**src/rtl/imem_fetch_ctrl.sv**
```systemverilog
`default_nettype none
// ---------------------------------------------------------------------------
// imem_fetch_ctrl : LEGv8 instruction fetch sequencer with prefetch queue
// Revision 1.0
// ---------------------------------------------------------------------------
module imem_fetch_ctrl #(
   parameter int          DEPTH       = 4,
   parameter int          MEM_LATENCY = 1,
   parameter logic [63:0] RESET_PC    = 64'h0
) (
   input  logic        clk,
   input  logic        rst_n,
   output logic [63:0] imem_addr,
   input  logic [31:0] imem_instr,
   input  logic        redirect,
   input  logic [63:0] redirect_pc,
   output logic        out_valid,
   input  logic        out_ready,
   output logic [31:0] out_instr,
   output logic [63:0] out_pc,
   output logic [31:0] fetch_count
);

   localparam int PW = (DEPTH > 1) ? $clog2(DEPTH) : 1;
   localparam int WW = (MEM_LATENCY > 1) ? $clog2(MEM_LATENCY) : 1;
   localparam logic [WW-1:0] LAST_WAIT = WW'(MEM_LATENCY - 1);
   localparam logic [PW:0]   FULL_CNT  = (PW + 1)'(DEPTH);

   localparam logic [0:0] ST_WAIT = 1'b0;
   localparam logic [0:0] ST_FULL = 1'b1;

   logic [63:0]   fetch_pc_q,    fetch_pc_d;
   logic [WW-1:0] wait_cnt_q,    wait_cnt_d;
   logic [0:0]    state_q,       state_d;
   logic [PW-1:0] rd_ptr_q,      rd_ptr_d;
   logic [PW-1:0] wr_ptr_q,      wr_ptr_d;
   logic [PW:0]   count_q,       count_d;
   logic [31:0]   fetch_count_q, fetch_count_d;
   logic [63:0]   pc_mem_q    [DEPTH];
   logic [31:0]   instr_mem_q [DEPTH];

   logic pop;
   logic push;
   logic sample;
   logic space;
   logic unused_pc_lsbs;

   assign unused_pc_lsbs = ^redirect_pc[1:0];

   always_comb begin
      pop           = (count_q != '0) && out_ready;
      sample        = (state_q == ST_WAIT) && (wait_cnt_q == LAST_WAIT);
      space         = (count_q != FULL_CNT) || pop;
      push          = 1'b0;
      fetch_pc_d    = fetch_pc_q;
      wait_cnt_d    = wait_cnt_q;
      state_d       = state_q;
      rd_ptr_d      = rd_ptr_q;
      wr_ptr_d      = wr_ptr_q;
      count_d       = count_q;
      fetch_count_d = fetch_count_q;

      if (redirect) begin
         // Flush wins over everything; a coincident pop is still honoured by the consumer.
         fetch_pc_d = {redirect_pc[63:2], 2'b00};
         wait_cnt_d = '0;
         state_d    = ST_WAIT;
         count_d    = '0;
         rd_ptr_d   = wr_ptr_q;
      end else begin
         case (state_q)
            ST_WAIT: begin
               if (sample) begin
                  if (space) push = 1'b1;
                  else       state_d = ST_FULL;
               end else begin
                  wait_cnt_d = wait_cnt_q + 1'b1;
               end
            end
            default: begin
               // Address was held stable while full, so the word is already valid.
               if (pop) begin
                  push    = 1'b1;
                  state_d = ST_WAIT;
               end
            end
         endcase

         if (push) begin
            fetch_pc_d    = fetch_pc_q + 64'd4;
            wait_cnt_d    = '0;
            wr_ptr_d      = wr_ptr_q + 1'b1;
            fetch_count_d = fetch_count_q + 32'd1;
         end
         if (pop) rd_ptr_d = rd_ptr_q + 1'b1;

         case ({push, pop})
            2'b10:   count_d = count_q + 1'b1;
            2'b01:   count_d = count_q - 1'b1;
            default: count_d = count_q;
         endcase
      end
   end

   always_ff @(posedge clk or negedge rst_n) begin
      if (!rst_n) begin
         fetch_pc_q    <= RESET_PC;
         wait_cnt_q    <= '0;
         state_q       <= ST_WAIT;
         rd_ptr_q      <= '0;
         wr_ptr_q      <= '0;
         count_q       <= '0;
         fetch_count_q <= '0;
      end else begin
         fetch_pc_q    <= fetch_pc_d;
         wait_cnt_q    <= wait_cnt_d;
         state_q       <= state_d;
         rd_ptr_q      <= rd_ptr_d;
         wr_ptr_q      <= wr_ptr_d;
         count_q       <= count_d;
         fetch_count_q <= fetch_count_d;
      end
   end

   always_ff @(posedge clk or negedge rst_n) begin
      if (!rst_n) begin
         for (int i = 0; i < DEPTH; i++) begin
            pc_mem_q[i]    <= '0;
            instr_mem_q[i] <= '0;
         end
      end else if (push) begin
         pc_mem_q[wr_ptr_q]    <= fetch_pc_q;
         instr_mem_q[wr_ptr_q] <= imem_instr;
      end
   end

   assign imem_addr   = {2'b00, fetch_pc_q[63:2]};
   assign out_valid   = (count_q != '0);
   assign out_instr   = instr_mem_q[rd_ptr_q];
   assign out_pc      = pc_mem_q[rd_ptr_q];
   assign fetch_count = fetch_count_q;

endmodule
`default_nettype wire

```
**config.mk**
```make
export PLATFORM = asap7
export DESIGN_NAME = imem_fetch_ctrl
export DESIGN_NICKNAME = d
export VERILOG_FILES = /design/src/rtl/imem_fetch_ctrl.sv
export SDC_FILE = /design/constraint.sdc
export NUM_CORES = 1
export LEC_CHECK = 0
export ABC_AREA = 1
export ABC_CLOCK_PERIOD_IN_PS = 670
export BUFFER_PORTS_ARGS = -buffer_cell BUFx4_ASAP7_75t_R
export CAP_MARGIN = 20
export CORE_ASPECT_RATIO = 0.5
export CORE_MARGIN = 2
export CORE_UTILIZATION = 55
export CORNER = TC
export CTS_CLUSTER_SIZE = 14
export DETAILED_ROUTE_END_ITERATION = 6
export GPL_ROUTABILITY_DRIVEN = 0
export PLACE_DENSITY = 0.75
export SLEW_MARGIN = 20
export SYNTH_ARGS = -nofsm -noshare
export SYNTH_HDL_FRONTEND = slang
export SYNTH_SLANG_ARGS = --single-unit
```
**constraint.sdc**
```tcl
# times in ps, capacitances in fF
create_clock -name clk -period 670 [get_ports clk]
set_input_delay 33.5 -clock clk [delete_from_list [all_inputs] [get_ports clk]]
set_output_delay 33.5 -clock clk [all_outputs]
set_load 1 [all_outputs]
```
==> results of run 1 <==
-- stage by stage --
| stage | utilization (%) | cells | power (mW) | hold slack (ps) | worst slack (ps) |
|---|---|---|---|---|---|
| finish | 67.54 | 3770 | 4.602 | 6.649 | 160.5 |
| global route | 67.54 | 3770 | 4.767 | 0.7120 | 170.2 |
| CTS | 67.53 | 3769 | 4.617 | 0.2725 | 188.5 |
| detailed placement | 62.96 | 3474 | 3.873 | 44.57 | 197.6 |
| global placement | 62.96 | 3474 | 3.846 | 44.49 | 199.2 |
| floorplan | - | 3154 | 3.318 | 12.34 | 347.5 |
-- what timing repair did --
item / in CTS / in global routing
hold endpoints to repair: 297 / 2
endpoints found under the setup margin: 0 / 0
hold buffers: 251 / 1
-- worst register-to-register path, stage delays in order, from the launching register on --
cell and delay [ps]:
DFFASRHQNx1 84, AND2x2 39, AOI21x1 28, INVx2 19
AOI21x1 47, AND3x1 122, BUFx10 71, NAND2x1 46
OAI21x1 11
-- layer usage --
layer  track usage, %  wire [um]  up-vias
M4              2.503        980      344
M5              2.465        355        2
M3              24.48       4657     1887
M2              25.44       2979    15840
M1                  -          -    10150
M6                  0          0        0
M7                  0          0        -
-- final timing paths --
path | start | endpoint | slack (ps)
setup / recovery | rd_ptr_q[0]$_DFFE_PN0P_ | out_pc[20] | 160
hold / removal | imem_instr[4] | instr_mem_q[36]$_DFFE_PN0P_ | 7
setup reg to reg | count_q[0]$_DFFE_PN0P_ | instr_mem_q[114]$_DFFE_PN0P_ | 177
hold reg to reg | pc_mem_q[101]$_DFFE_PN0P_ | pc_mem_q[101]$_DFFE_PN0P_ | 55
max in group asynchronous | rst_n | pc_mem_q[72]$_DFFE_PN0P_ | 558
min in group asynchronous | rst_n | fetch_pc_q[16]$_DFFE_PN0P_ | 11
-- power by group through the flow --
stage | Combinational [mW] | Sequential [mW] | Clock [mW]
after floorplan | 1.70 | 1.62 | 0
after global placement | 2.19 | 1.65 | 0
after detailed placement | 2.21 | 1.66 | 0
after CTS | 2.25 | 1.65 | 0.719
after global routing | 2.35 | 1.67 | 0.746
final | 2.24 | 1.65 | 0.715
-- cells by family after synthesis --
logic type	count (synthesis)	share of synthesized area (%)
AOI/OAI and AO/OA	939	25.07
and+or+nand+nor	892	20.55
DFF	479	46.84
buffers and inverters	306	5.235
xor gates and xnor gates	55	2.275
other	2	0.02257
-- layout by cell type, fill, tap and decap left out, types with 17 or more instances in the layout --
| cell type | netlist | routed |
|---|---|---|
| AND2x2 | 45 | 45 |
| AND3x1 | 17 | 17 |
| AO21x1 | 396 | 396 |
| AOI22x1 | 54 | 54 |
| BUFx16f | 0 | 36 |
| BUFx2 | 113 | 251 |
| BUFx4 | 0 | 285 |
| BUFx6f | 12 | 18 |
| DFFASRHQNx1 | 479 | 479 |
| INVx1 | 133 | 131 |
| NAND2x1 | 613 | 613 |
| NOR2x1 | 175 | 175 |
| OA21x2 | 196 | 196 |
| OAI21x1 | 267 | 267 |
| TIEHIx1 | 1 | 479 |
| XOR2x2 | 55 | 55 |
-- cell type report --
class,instances,area [um^2],area share [%]
tap,171,4.986,1.073
multi-input combinational,1886,185.7,39.96
clock inverter,3,0.6124,0.1318
timing repair buffer,573,52.37,11.27
tie,483,21.13,4.546
clock buffer,41,12.42,2.673
inverter,134,5.949,1.280
sequential,479,181.6,39.07
-- registers in the layout (all words and copies together) (netlist names) --
register / count
fetch_count: 32
rd_ptr_q: 2
instr_mem_q: 128
fetch_pc_q: 62
wr_ptr_q: 2
pc_mem_q: 248
count_q: 3
wait_cnt_q: 1
state_q: 1
==> results by group, run 1 <==
Status
  • Status: complete, but fails checks
  • Failing checks: slew limit

Worst setup path
  • Max stage delay on crit path: 73 ps
  • Worst Setup End Kind: output pin
  • CP cell instances: BUFx10, AO21x1, AO21x1, NAND2x1, BUFx4
  • Worst-path cell with the longest stage delay: DFFASRHQNx1
  • Critical Path RT: 637 ps
  • CP Class: reg -> out
  • Kind of start point of the critical path: flip-flop
  • CP Depth: 5
  • Arrival time worst endpoint: 476 ps
  • Kind of cell adding the most delay to the critical path: buffers and inverters
  • CP dominant cell by count: AO21x1
  • Worst Reg2Reg Path Length in Cells: 8
  • Crit path buf inv count: 2
  • CP max FO: 189

Drt
  • Initial DRT Pass Iterations: 4
  • DRT antenna net count: 0
  • Via count: 28220
  • Final Routed Wirelength: 8973 um
  • WL per Instance: 2.380 um
  • DR DRC count: 0
  • Vias per cell: 7.486
  • Initial DRC Count: 492

Yosys
  • Yosys reg bits: 479
  • Top_reg_cell synth: DFFASRHQNx1
  • Synth top area share: 46.84%
  • Ranking of synthesized cells by area: DFFASRHQNx1 47%, NAND2x1 14%, AO21x1 8.9%, OAI21x1 8.0%, OA21x2 5.2%
  • Proportion of synthesized chip area in sequential cells: 46.84%
  • Synth top cells by count: 613 x NAND2x1, 479 x DFFASRHQNx1, 396 x AO21x1
  • Cell Area, Synth: 387.7 um^2
  • Netlist cell types: 32
  • Post-Syn Instances: 2673
  • Count leader, synth: NAND2x1
  • Warnings from Yosys: 1
  • Syn avg cell area: 0.1450 um^2
  • Post-synth ARST share: 100.0%
  • Cell taking the most area after synthesis: DFFASRHQNx1

Clock network
  • Clk slew on worst S/H paths: 13 ps
  • CTS Buf Count: 40
  • Clock Path Buffers: 3
  • Worst skew pair latency: 98 ps
  • TritonCTS clock tree: built
  • Postcts setup bufs: 0
  • Htree depth: 2
  • Root Driver: BUFx8
  • CTS Sinks: 479

Cells and area
  • Share of layout cells above drive strength 1: 25.78%
  • Diodes inserted: 0
  • Final Cell Area: 464.7 um^2
  • P&R area growth vs syn: 19.89%
  • Fillers: 3744
  • Nets@finish: 3697

STA
  • Hold Vio Cnt, Final: 0
  • Worst-Margin Slew: 384.9 ps
  • Worst Skew: 10.39 ps
  • # setup viols final: 0
  • RSZ-0062 raised after global routing: false
  • Max Slew Vio Count: 47
  • Slew HR: -20.28%
  • Final period utilization: 76.05%
  • Max Clk Rate: 1963 MHz
  • Fin crit period: 509.5 ps
  • Setup total negative slack: 0 ps

Power
  • P_leak: 317.7 nW
  • Pint: 2.891 mW
  • Peak supply drop: 5.220 mV
  • Sequential power share: 35.8%
  • Sw Ratio: 37.17%
  • Psw: 1.711 mW
  • Comb power frac: 48.6%
  • Clock Power Share: 15.5%
  • Pwr per Cell Area: 9901 mW/mm^2

Global routing
  • First-pass GRT wire length: 13920 um
  • Vias in the first global route: 25780
  • Grt total ovfl: 0
  • Pin count of the biggest net entering global routing: 190
  • Overall Global Routing Usage: 11.30%

Floorplan
  • DIE HEIGHT: 22.77 um
  • I/O pin count: 293
  • # rows: 68
  • Initial core utilization: 56.34%
  • Core area: 688.1 um^2
  • Chip Width: 41.55 um
  • Die area: 946.1 um^2

Hold path
  • Hold path cells: 5
  • Hold WC Path Type: in -> reg

Run
  • Max-cap viol count: 0

Placed design
  • Dpl hpwl: 5932 um
  • # port buffers: 286
  • Area post-placement: 433.2 um^2
Power figures use the tool's default switching activity.
==> run 2: changes to the inputs <==
--- a/config.mk
+++ b/config.mk
@@ -5,8 +5,8 @@
 export SDC_FILE = /design/constraint.sdc
 export NUM_CORES = 1
 export LEC_CHECK = 0
-export ABC_AREA = 1
-export ABC_CLOCK_PERIOD_IN_PS = 670
+export ABC_AREA = 0
+export ABC_CLOCK_PERIOD_IN_PS = 470
 export BUFFER_PORTS_ARGS = -buffer_cell BUFx4_ASAP7_75t_R
 export CAP_MARGIN = 20
 export CORE_ASPECT_RATIO = 0.5
==> constraint.sdc (replaced) <==
# times in ps, capacitances in fF
create_clock -name clk -period 470 [get_ports clk]
set_input_delay 23.5 -clock clk [delete_from_list [all_inputs] [get_ports clk]]
set_output_delay 23.5 -clock clk [all_outputs]
set_load 1 [all_outputs]
==> run 2 against run 1 <==
Effect of this change:
- the flow finishes with violations (hold timing, slew limit, setup timing)
- sequential share of layout area increased by 0.16 points
- via count increased by 1.2%
- final cell count increased by 1.7%
- total power increased by 40%
- clock-buffer cell count unchanged
- global-route usage increased by 0.12 points
- combinational power increased by 40%
- critical path depth decreased by 1
- die area decreased by 1.2%
==> results by group, run 2 <==
Power
  • Clock Power Share: 15.8%
  • Sequential power share: 35.5%
  • Sw Ratio: 35.26%
  • Pint: 4.157 mW
  • Peak supply drop: 7.291 mV
  • Overall power: 6.422 mW
  • P_leak: 333.5 nW
  • Pwr per Cell Area: 13880 mW/mm^2
  • Psw: 2.265 mW
  • Comb power frac: 48.7%

Floorplan
  • DIE HEIGHT: 22.65 um
  • # rows: 68
  • Die area: 935.2 um^2
  • I/O pin count: 293
  • Initial core utilization: 55.99%
  • Core area: 683.1 um^2
  • Chip Width: 41.29 um

Cells and area
  • Max reg flops: 248
  • Most frequent cells in the layout: 479 x DFFASRHQNx1, 479 x TIEHIx1, 352 x AO21x1, 305 x BUFx2, 297 x INVx1
  • Non-Filler Instances: 3835
  • Largest reg by FF count: pc_mem_q
  • Diodes inserted: 0
  • Share of layout cells above drive strength 1: 34.66%
  • Nets@finish: 3762
  • Layout Utilization: 67.75%
  • P&R area growth vs syn: 21.01%
  • Largest registers: pc_mem_q: 248 flops, instr_mem_q: 128 flops, fetch_pc_q: 62 flops
  • Seq. cell area: 181.6 um^2
  • Fillers: 3599
  • Final Cell Area: 462.8 um^2
  • Area of the multi-input gates: 169.6 um^2

Yosys
  • Ranking of synthesized cells by area: DFFASRHQNx1 47%, AO21x1 8.1%, AND2x2 5.3%, NAND2x1 5.2%, NOR2x1 4.1%
  • Count leader, synth: DFFASRHQNx1
  • Synth top area share: 47.47%
  • Proportion of synthesized chip area in sequential cells: 47.47%
  • Netlist cell types: 40
  • Top_reg_cell synth: DFFASRHQNx1
  • Syn avg cell area: 0.1406 um^2
  • Yosys reg bits: 479
  • Synth top cells by count: 479 x DFFASRHQNx1, 352 x AO21x1, 299 x INVx1
  • Cell Area, Synth: 382.5 um^2
  • Post-Syn Instances: 2720
  • Post-synth ARST share: 100.0%
  • Cell taking the most area after synthesis: DFFASRHQNx1
  • Warnings from Yosys: 1

Global routing
  • Vias in the first global route: 25990
  • Grt total ovfl: 0
  • Pin count of the biggest net entering global routing: 183
  • First-pass GRT wire length: 13950 um
  • Overall Global Routing Usage: 11.41%

Placed design
  • Dpl cells: 3485
  • # port buffers: 286
  • Worst slack, placed: 81.66 ps
  • Dpl hpwl: 5971 um
  • Area post-placement: 427.4 um^2

Drt
  • Initial DRC Count: 739
  • Final Routed Wirelength: 9073 um
  • Initial DRT Pass Iterations: 4
  • Via count: 28550
  • WL per Instance: 2.366 um
  • Vias per cell: 7.445
  • DR DRC count: 0
  • DRT antenna net count: 0

STA
  • Fin crit period: 537.4 ps
  • Final period utilization: 114.4%
  • # setup viols final: 26
  • Worst-Margin Slew: 391.1 ps
  • Max Slew Vio Count: 73
  • Slew HR: -22.21%
  • Worst Skew: 10.89 ps
  • Hold slack final: -2.238 ps
  • RSZ-0062 raised after global routing: false
  • Setup total negative slack: -1065 ps
  • Max Clk Rate: 1861 MHz
  • Hold Vio Cnt, Final: 7
  • Final worst-path setup slack: -67.45 ps

Worst setup path
  • CP max FO: 182
  • Worst Setup EP: out_instr[23]
  • Critical R2R Launch: fetch_pc_q[21]$_DFFE_PN0P_
  • Arrival time worst endpoint: 514 ps
  • Worst Reg2Reg Path Length in Cells: 7
  • CP Launch Point: rd_ptr_q[0]$_DFFE_PN0P_
  • Reg-to-reg endpoint: fetch_pc_q[45]$_DFFE_PN0P_
  • CP Class: reg -> out
  • Critical Path RT: 447 ps
  • Worst R2R Setup Slack: 57 ps
  • Kind of start point of the critical path: flip-flop
  • Worst Setup End Kind: output pin

Clock network
  • CTS Sinks: 479
  • Root Driver: BUFx8
  • Clock Path Buffers: 3
  • Postcts setup bufs: 0
  • TritonCTS clock tree: built
  • Worst skew pair latency: 97 ps
  • Clk slew on worst S/H paths: 13 ps
  • CTS Buf Count: 40
  • Htree depth: 2

Run
  • Max-cap viol count: 0

Status
  • Failing checks: hold timing, slew limit, setup timing
  • Status: complete, but fails checks

Hold path
  • Hold WC Path Type: in -> async
-- run 2: changes by cell type in the layout (fill, tap and decap cells not counted), sizes merged, moves of 70 or more --
cell   before  now
NAND2     615  229
BUF       614  697
OA211       0  104
INV       136  301
AOI21      14  128
AND2       45  231
OR4         2   72
OAI21     267   35
-- run 2: worst min path at each step --
stage               cells after the start            start                     endpoint
floorplan                               0            rst_n       count_q[0]$_DFFE_PN0P_
global placement                        1            rst_n  instr_mem_q[83]$_DFFE_PN0P_
detailed placement                      1            rst_n  instr_mem_q[82]$_DFFE_PN0P_
CTS                                     4  redirect_pc[43]   fetch_pc_q[43]$_DFFE_PN0P_
global route                            4  redirect_pc[43]   fetch_pc_q[43]$_DFFE_PN0P_
finish                                  4            rst_n    pc_mem_q[131]$_DFFE_PN0P_
-- run 2: layer usage --
layer	track usage [%]	vias up	wire length, um
M5	2.284	3	332
M2	25.15	15770	2875
M1	-	10330	-
M6	0	0	9
M3	25.01	2118	4704
M4	2.972	333	1152
M7	0	-	0
-- run 2: cell families (layout without fill, tap and decap cells) --
family          count (synthesis)  in the layout  synth area share [%]
compound gates                816            816                 22.42
xor+xnor                       45             45                 1.887
buf+inv                       536            999                 8.154
flops                         479            479                 47.47
other cells                     2            483               0.02287
simple gates                  842            842                 20.04
-- run 2: power groups by stage --
stage	registers, mW	clock network, mW	logic, mW
2_1_floorplan	2.22	0	2.34
3_3_place_gp	2.29	0	2.99
3_5_place_dp	2.30	0	3.02
4_1_cts	2.28	1.02	3.12
5_1_grt	2.31	1.06	3.28
6_report	2.28	1.01	3.13
-- run 2: final cells by class --
| cell class | count | area share [%] |
|---|---|---|
| clock buffer | 41 | 2.684 |
| clock inverter | 3 | 0.1323 |
| inverter | 299 | 2.832 |
| multi-input combinational | 1703 | 36.65 |
| sequential | 479 | 39.23 |
| tap | 171 | 1.077 |
| tie | 483 | 4.565 |
| timing repair buffer | 656 | 12.83 |
-- run 2: critical path, cell delays in order, from the launching register on --
cell	delay (ps)
DFFASRHQNx1	90
BUFx24	55
OA211x2	97
AO21x1	27
BUFx4	27
-- run 2: what timing repair did --
item	4_1_cts	5_1_grt
hold buffers	306	0
hold endpoints to repair	289	0
setup endpoints to repair	0	8
==> run 3: changes to the inputs <==
--- a/config.mk
+++ b/config.mk
@@ -11,12 +11,12 @@
 export CAP_MARGIN = 20
 export CORE_ASPECT_RATIO = 0.5
 export CORE_MARGIN = 2
-export CORE_UTILIZATION = 55
+export CORE_UTILIZATION = 40
 export CORNER = TC
 export CTS_CLUSTER_SIZE = 14
 export DETAILED_ROUTE_END_ITERATION = 6
 export GPL_ROUTABILITY_DRIVEN = 0
-export PLACE_DENSITY = 0.75
+export PLACE_DENSITY = 0.58
 export SLEW_MARGIN = 20
 export SYNTH_ARGS = -nofsm -noshare
 export SYNTH_HDL_FRONTEND = slang
==> run 3 against run 2 <==
Effect of this change:
- the run now ends clean
- clock skew decreased by 3.5 ps
- global-route usage shrank 2.0 points
- flip-flop and latch count stayed put
- clock power up 29%
- via count down 0.56%
- largest cell class unchanged
==> results by group, run 3 (synthesis results as in run 2) <==
Clock network
  • Worst skew pair latency: 84 ps
  • Clk slew on worst S/H paths: 13 ps
  • Clock Path Buffers: 3
  • CTS Sinks: 479
  • Root Driver: BUFx16f
  • Postcts setup bufs: 0
  • CTS Buf Count: 40
  • Htree depth: 2
  • TritonCTS clock tree: built

Cells and area
  • Diodes inserted: 0
  • Final Cell Area: 465.4 um^2
  • Largest registers: pc_mem_q: 248 flops, instr_mem_q: 128 flops, fetch_pc_q: 62 flops
  • Max reg flops: 248
  • Layout Utilization: 49.38%
  • Fillers: 5005
  • Most frequent cells in the layout: 479 x DFFASRHQNx1, 479 x TIEHIx1, 352 x AO21x1, 297 x INVx1, 285 x BUFx4
  • Share of layout cells above drive strength 1: 33.83%
  • P&R area growth vs syn: 21.68%
  • Largest reg by FF count: pc_mem_q
  • Nets@finish: 3718
  • Area of the multi-input gates: 169.6 um^2
  • Non-Filler Instances: 3819
  • Seq. cell area: 181.6 um^2

STA
  • Worst Skew: 7.428 ps
  • Slew HR: 25.50%
  • Final period utilization: 95.37%
  • Hold Vio Cnt, Final: 0
  • # setup viols final: 0
  • Final worst-path setup slack: 21.75 ps
  • Hold slack final: 3.436 ps
  • Max Slew Vio Count: 0
  • Setup total negative slack: 0 ps
  • RSZ-0062 raised after global routing: false
  • Worst-Margin Slew: 238.4 ps
  • Fin crit period: 448.2 ps
  • Max Clk Rate: 2231 MHz

Drt
  • DR DRC count: 0
  • Vias per cell: 7.434
  • WL per Instance: 2.602 um
  • Initial DRC Count: 579
  • Routed M2 length: 3707 um
  • Final Routed Wirelength: 9937 um
  • DRT antenna net count: 0
  • DR WL M3: 5011 um
  • M4 wire len: 864 um
  • Via count: 28390
  • Initial DRT Pass Iterations: 4

Floorplan
  • # rows: 80
  • Core area: 942.5 um^2
  • Chip Width: 47.73 um
  • Initial core utilization: 40.58%
  • DIE HEIGHT: 25.87 um
  • I/O pin count: 293
  • Die area: 0.001235 mm^2

Run
  • Max-cap viol count: 0

Placed design
  • # port buffers: 286
  • Area post-placement: 428.4 um^2
  • Worst slack, placed: 68.47 ps
  • Dpl cells: 3519
  • Dpl hpwl: 6469 um

Worst setup path
  • Worst Setup End Kind: output pin
  • Kind of start point of the critical path: flip-flop
  • CP Class: reg -> out
  • Arrival time worst endpoint: 425 ps
  • CP max FO: 92
  • Critical Path RT: 447 ps

Power
  • Overall power: 6.692 mW
  • P_leak: 339.1 nW
  • Pwr per Cell Area: 14380 mW/mm^2
  • Peak supply drop: 8.532 mV

Global routing
  • Pin count of the biggest net entering global routing: 105
  • Overall Global Routing Usage: 9.404%
  • Vias in the first global route: 25570
  • First-pass GRT wire length: 14810 um
  • Grt total ovfl: 0

Hold path
  • Hold WC Path Type: in -> async

Status
  • Status: finished clean
## run 3: changes by cell type in the layout (fill, tap and decap cells not counted)
cell	previous run	this run
BUFx6f	21	18
BUFx16f	36	5
BUFx24	1	38
INVx2	2	1
BUFx2	305	256
INVx8	2	0
INVx3	0	1
BUFx8	6	1
BUFx3	38	45
## run 3: timing repair
item / CTS / global route
hold endpoints to repair: 283 / 0
setup endpoints to repair: 0 / 0
hold buffers: 257 / 0
## run 3: path summary, 6_finish.rpt
kind	cells past startpoint	endpoint	start	slack, ps
min in group clk	4	instr_mem_q[124]$_DFFE_PN0P_	imem_instr[28]	6
worst max register to register	7	pc_mem_q[105]$_DFFE_PN0P_	wait_cnt_q$_DFFE_PN0P_	26
worst min-delay path	4	instr_mem_q[113]$_DFFE_PN0P_	rst_n	3
worst min register to register	1	pc_mem_q[66]$_DFFE_PN0P_	pc_mem_q[66]$_DFFE_PN0P_	58
worst max-delay path	4	out_instr[10]	rd_ptr_q[0]$_DFFE_PN0P_	22
max in group asynchronous	4	pc_mem_q[38]$_DFFE_PN0P_	rst_n	372
## run 3: per-layer routing
layer	share of wire (%)	up-vias	track usage [%]
M5	3.6	2	2.085
M3	50	1554	19.93
M6	0	0	0
M4	8.7	339	2.148
M7	0	-	0
M1	-	10240	-
M2	37	16250	21.59
## run 3: critical path, cell delays in order (launching register included)
cell         delay [ps]
DFFASRHQNx1         105
BUFx24               58
OA211x2              68
AO21x1               26
BUFx4                28
## run 3: final cells by class
cell class,instances,area share (%)
clock inverter,1,0.06892
tap,201,1.259
timing repair buffer,612,12.12
sequential,479,39.02
tie,483,4.539
multi-input combinational,1703,36.45
inverter,299,2.820
clock buffer,41,3.728
## run 3: report_power, final
| group | leakage [nW] | switching, mW | internal, mW |
|---|---|---|---|
| combinational | 225 | 1.46 | 1.65 |
| clock | 28.6 | 0.456 | 0.840 |
| sequential | 85.7 | 0.366 | 1.92 |
| total | 339 | 2.28 | 4.41 |
